--- src/rtl/ofs_asp_irq_ctrl.sv ---
// ofs_asp_irq_ctrl: captures ASP IRQ edges into sticky pending bits, exposes MASK/STATUS/CLEAR/RAW CSRs,
// and forwards unmasked lines round-robin to the host-channel interrupt port with a ready/ack handshake.
module ofs_asp_irq_ctrl #(
  parameter int NUM_LINES = 4,
  parameter int NUM_USED = 3,
  parameter int MMIO_DATA_WIDTH = 64,
  parameter int CSR_ADDR_WIDTH = 5,
  parameter int ACK_TIMEOUT = 1023,
  localparam int ID_W = $clog2(NUM_LINES),
  localparam int TW = $clog2(ACK_TIMEOUT + 1)
) (
  input  logic                         clk,
  input  logic                         reset_n,
  input  logic [NUM_LINES-1:0]         irq_src,
  input  logic [CSR_ADDR_WIDTH-1:0]    csr_address,
  input  logic                         csr_read,
  input  logic                         csr_write,
  input  logic [MMIO_DATA_WIDTH-1:0]   csr_writedata,
  input  logic [MMIO_DATA_WIDTH/8-1:0] csr_byteenable,
  output logic [MMIO_DATA_WIDTH-1:0]   csr_readdata,
  output logic                         csr_readdatavalid,
  output logic                         csr_waitrequest,
  output logic                         irq_valid,
  output logic [ID_W-1:0]              irq_id,
  input  logic                         irq_ready,
  input  logic                         irq_ack,
  input  logic [ID_W-1:0]              irq_ack_id
);
  typedef enum logic [1:0] {IDLE, SEND, WAIT_ACK} state_t;
  localparam logic [NUM_LINES-1:0] USED = NUM_LINES'((1 << NUM_USED) - 1);
  state_t state, state_nxt;
  logic [NUM_LINES-1:0] pending, mask, sent, src_q, edges, clr, set, eligible, rd_val;
  logic [ID_W-1:0] rr_ptr, rr_nxt, pick, id_nxt;
  logic [TW-1:0] timer, timer_nxt;
  logic valid_nxt, wr_en, unused_ok;
  assign edges = irq_src & ~src_q & USED;
  assign wr_en = csr_write & csr_byteenable[0];
  assign clr = (wr_en && csr_address == CSR_ADDR_WIDTH'(16)) ? csr_writedata[NUM_LINES-1:0] & USED : '0;
  assign eligible = pending & mask & ~sent;
  assign csr_waitrequest = 1'b0;
  assign rd_val = csr_address == CSR_ADDR_WIDTH'(0)  ? pending :
                  csr_address == CSR_ADDR_WIDTH'(8)  ? mask :
                  csr_address == CSR_ADDR_WIDTH'(24) ? irq_src : '0;
  assign unused_ok = ^{csr_writedata[MMIO_DATA_WIDTH-1:NUM_LINES], csr_byteenable[MMIO_DATA_WIDTH/8-1:1]};
  // Scan downward so the lowest offset from rr_ptr is the final winner.
  always_comb begin
    pick = rr_ptr;
    for (int i = NUM_LINES - 1; i >= 0; i--)
      if (eligible[ID_W'((int'(rr_ptr) + i) % NUM_LINES)]) pick = ID_W'((int'(rr_ptr) + i) % NUM_LINES);
  end
  always_comb begin
    state_nxt = state;
    valid_nxt = irq_valid;
    id_nxt = irq_id;
    rr_nxt = rr_ptr;
    timer_nxt = timer;
    set = '0;
    case (state)
      IDLE: if (|eligible) begin
        state_nxt = SEND;
        valid_nxt = 1'b1;
        id_nxt = pick;
        rr_nxt = ID_W'((int'(pick) + 1) % NUM_LINES);
      end
      SEND: if (irq_ready) begin
        state_nxt = WAIT_ACK;
        valid_nxt = 1'b0;
        timer_nxt = '0;
      end
      WAIT_ACK: if (irq_ack && irq_ack_id == irq_id) begin
        set[irq_id] = 1'b1;
        state_nxt = IDLE;
      end else if (timer == TW'(ACK_TIMEOUT)) state_nxt = IDLE;
      else timer_nxt = timer + TW'(1);
      default: state_nxt = IDLE;
    endcase
  end
  always_ff @(posedge clk or negedge reset_n)
    if (!reset_n) state <= IDLE;
    else state <= state_nxt;
  always_ff @(posedge clk or negedge reset_n)
    if (!reset_n) begin
      pending <= '0;
      mask <= '0;
      sent <= '0;
      src_q <= '0;
      rr_ptr <= '0;
      timer <= '0;
      irq_valid <= 1'b0;
      irq_id <= '0;
      csr_readdata <= '0;
      csr_readdatavalid <= 1'b0;
    end else begin
      src_q <= irq_src;
      pending <= (pending & ~clr) | edges;
      sent <= (sent & ~clr) | set;
      if (wr_en && csr_address == CSR_ADDR_WIDTH'(8)) mask <= csr_writedata[NUM_LINES-1:0] & USED;
      rr_ptr <= rr_nxt;
      timer <= timer_nxt;
      irq_valid <= valid_nxt;
      irq_id <= id_nxt;
      csr_readdata <= csr_read ? MMIO_DATA_WIDTH'(rd_val) : '0;
      csr_readdatavalid <= csr_read;
    end
endmodule
--- config.mk ---
export PLATFORM = ihp-sg13g2
export DESIGN_NAME = ofs_asp_irq_ctrl
export DESIGN_NICKNAME = d
export VERILOG_FILES = /design/src/rtl/ofs_asp_irq_ctrl.sv
export SDC_FILE = /design/constraint.sdc
export NUM_CORES = 1
export LEC_CHECK = 0
export BUFFER_PORTS_ARGS = -buffer_cell sg13g2_buf_2
export CORE_MARGIN = 20
export CORE_UTILIZATION = 46
export CTS_CLUSTER_DIAMETER = 120
export DETAILED_ROUTE_END_ITERATION = 8
export PLACE_DENSITY_LB_ADDON = 0.1
export REMOVE_ABC_BUFFERS = 1
export SKIP_LAST_GASP = 1
export SYNTH_ARGS = -nofsm -noshare
export SYNTH_HDL_FRONTEND = slang
export SYNTH_SLANG_ARGS = --single-unit
--- constraint.sdc ---
create_clock -name clk -period 1.5 [get_ports clk]
set_input_delay 0.075 -clock clk [delete_from_list [all_inputs] [get_ports clk]]
set_output_delay 0.075 -clock clk [all_outputs]
set_load 0.02 [all_outputs]
==> metrics.md <==
| Metric | Value |
|---|---|
| Layout filler cell count | about 430 |
| Cells after Synth | 233 |
| Post-synthesis average cell area | ~15 um2 |
| Final worst hold slack | ~21 ps |
| IO Port Bufs | 28 |
| Leading post-synthesis cells by cell area | dfrbpq_1 48%, buf_1 13%, o21ai_1 3.6% |
| Initial DRC count | 30 |
| Number of rows in the core area | 22 |
| Area of the die | roughly 0.016 mm2 |
| Post-route setup slack | roughly 300 ps |
| Area used by multi-input combinational logic | approximately 0.0013 mm2 |
| Final routed DRC violation total | 0 |
| Peak Freq | between 800 and 900 MHz |
| Startpoint type of the worst setup path | register |
| WP data required | around 1600 ps |
| Worst slack at placement | roughly 320 ps |
| WS Path Type | register to register |
| Pin count of the biggest net entering global routing | 9 |
| Number of antenna violations at the first check in global routing | 0 |
| Number of vias after detailed routing | ~1,400 |
| Sum of routed wire length over all layers | 6.74 mm |
| Number of max-fanout violations in the final report | 0 |
| Most frequent standard cell in the layout excluding fill and tap cells | tielo |
| DIE HEIGHT | about 130 um |
| Total iterations of the first detailed-routing run | 4 |
| Final Max Slew Viols | 0 |
| Number of failing hold endpoints at the final stage | 0 |
| Setup clock skew after layout | roughly 2.4 ps |
| Actual slew at the worst max-slew pin | ~300 ps |
| Area Growth Syn to Fin | 14.6% |
| Number of tap cells added at floorplan | 0 |
| Std-Cell Core Area | 0.00722 mm2 |
| Effective utilization at floorplan | between 40% and 50% |
| Layout Utilization | ~55% |
| Via-per-instance ratio | ~5 |
| Leading area contributor after synthesis | dfrbpq_1 |
| Post-CTS Setup Bufs | 0 |
| Crit end category | register |
| Final worst path period share | about four fifths |
| TritonCTS sink count | 34 |
| Worst IR drop on VDD | 0.00772 V |
| Setup repair after global routing missed its margin | false |
| Via count of the first global-routing pass | approximately 1,600 |
| Worst-Skew Late Latency | 220 ps |
| Flip-flop and latch count after synthesis | 34 |
| Total congestion overflow after global routing | 0 |
| # nets final | 370 |
| Routed length per instance | 23.6 um |
| RePlAce Congestion | 0.532 |
| Outcome | finished clean |
| Number of clock buffers inserted by TritonCTS | 9 |
| Total power divided by cell area | around 660 mW/mm2 |
| Post-DP HPWL | roughly 5.5 mm |
| Unique cell type count in the Yosys netlist | 30 |
| Clock tree buffer depth | 2 |
| Post-synthesis cell area | 0.00349 mm2 |
| Maximum level of the CTS H-tree | 3 |
| Die span in x | between 100 and 150 um |
| Count of yosys warnings during synthesis | 1 |
| Overall routing resource usage | 6.12% |
| Final Critical Period | around 1200 ps |
| Wire length of the first global-routing pass | between 10 and 15 mm |
| Portion of synthesized cell area occupied by the leading cell type | between 40% and 50% |
| Io pins | about 160 |
| Antenna fix cells | 0 |
| Clock-pin slew on the worst setup and hold paths | about 40 ps |
| Peak fanout along the critical path | 7 |
| Number of max-capacitance violations reported | 0 |
| Hold crit path type | input pin to register |
| Total area of sequential cells | around 0.0017 mm2 |
| Share of the yosys chip area belonging to registers | between 40% and 50% |
| Overall power | between 2000 and 3000 uW |
| Highest-count cells in the layout ignoring fill and taps | 61 x tielo, 34 x dfrbpq_1, 28 x buf_2 |
| Aggregate negative setup slack | 0 ps |
| CTS tree | done |
| Root Buffer | buf_4 |
| Number of resized instances in the post-cts repair step | 0 |
| Final setup vio count | 0 |
| Data arrival, critical path | about 1300 ps |
| Layout cell share with drive strength beyond 1 | 14.7% |
| Number of hold buffers added after CTS | 4 |
| Antenna Violating Nets Remaining | 0 |
| LEAKAGE | between 0.2 and 0.25 uW |
| Max-slew headroom at the worst pin | 88.1% |
## Yosys cell counts
master and number:
buf_1 62, dfrbpq_1 34, o21ai_1 14, nand2_1 13, nand3_1 12, and2_1 11
inv_1 11, a21oi_1 10, a21o_1 8, a22oi_1 8, nor2_1 7, and4_1 5
nor2b_1 5, mux2_1 4, nand3b_1 4, nand4_1 3, nor4_1 3, or2_1 3
and3_1 2, nand2b_1 2, nor4_2 2, xnor2_1 2, a221oi_1 1, and2_2 1
buf_2 1, buf_8 1, nand2b_2 1, nor2b_2 1, or3_1 1, tielo 1
## flip-flops by register name (all words and copies together) (netlist names)
signal,count
pending,3
irq_valid,1
state,2
csr_readdatavalid,1
mask,3
csr_readdata,4
timer,10
sent,3
src_q,3
rr_ptr,2
irq_id,2
## kinds of logic after synthesis
group                     count (synthesis)  share of synthesized area, %
other                                     1                         0.208
AOI/OAI and AO/OA                        41                          12.1
and+or+nand+nor                          76                          21.6
muxes                                     4                          2.08
buffers and inverters                    75                          15.5
DFF                                      34                          47.7
xor gates and xnor gates                  2                         0.832
## per-stage QoR
stage / area (um2) / cells
after floorplan: 3440 / 229
after global placement: 3760 / 265
after detailed placement: 3760 / 265
after CTS: 3980 / 284
after global routing: 4000 / 285
final: 4000 / 285
## worst paths after layout
kind,startpoint,to,slack (ps),cells past startpoint
worst min register to register,irq_valid,irq_valid,290,2
worst max register to register,timer[0],timer[1],310,5
min in group asynchronous,reset_n,timer[6],90,1
max in group asynchronous,reset_n,state[0],1100,2
worst max-delay path,timer[0],timer[1],310,5
worst min-delay path,csr_address[3],csr_readdata[3],20,2
## routing by layer
| metal | global-route usage, % | vias to the layer above | wire, um |
|---|---|---|---|
| Metal2 | 14.0 | 621 | 3230 |
| Metal3 | 10.8 | 6 | 3480 |
| Metal4 | 0 | 0 | 35 |
| Metal1 | - | 800 | - |
| Metal5 | 0 | - | 0 |
## worst max-delay path, stage by stage, from the launching register on
cell	delay (ps)
dfrbpq_1	230
and3_1	220
nand4_1	190
a22oi_1	250
o21ai_1	120
o21ai_1	60
## report_power, final
part | total (uW) | internal, uW | switching [uW]
Clock | 447 | 231 | 215
Combinational | 592 | 237 | 355
Sequential | 1600 | 1500 | 102
Total | 2640 | 1960 | 671
## area by class of cell
class	count	share of cell area [%]
flip-flops and latches	34	41.6
multi-input cells	123	31.9
tie cells	61	11.1
repair buffers	41	9.84
clock buffers	9	3.27
inverters	11	1.50
clock inverters	6	0.816
(Power assumes the default switching activity.)
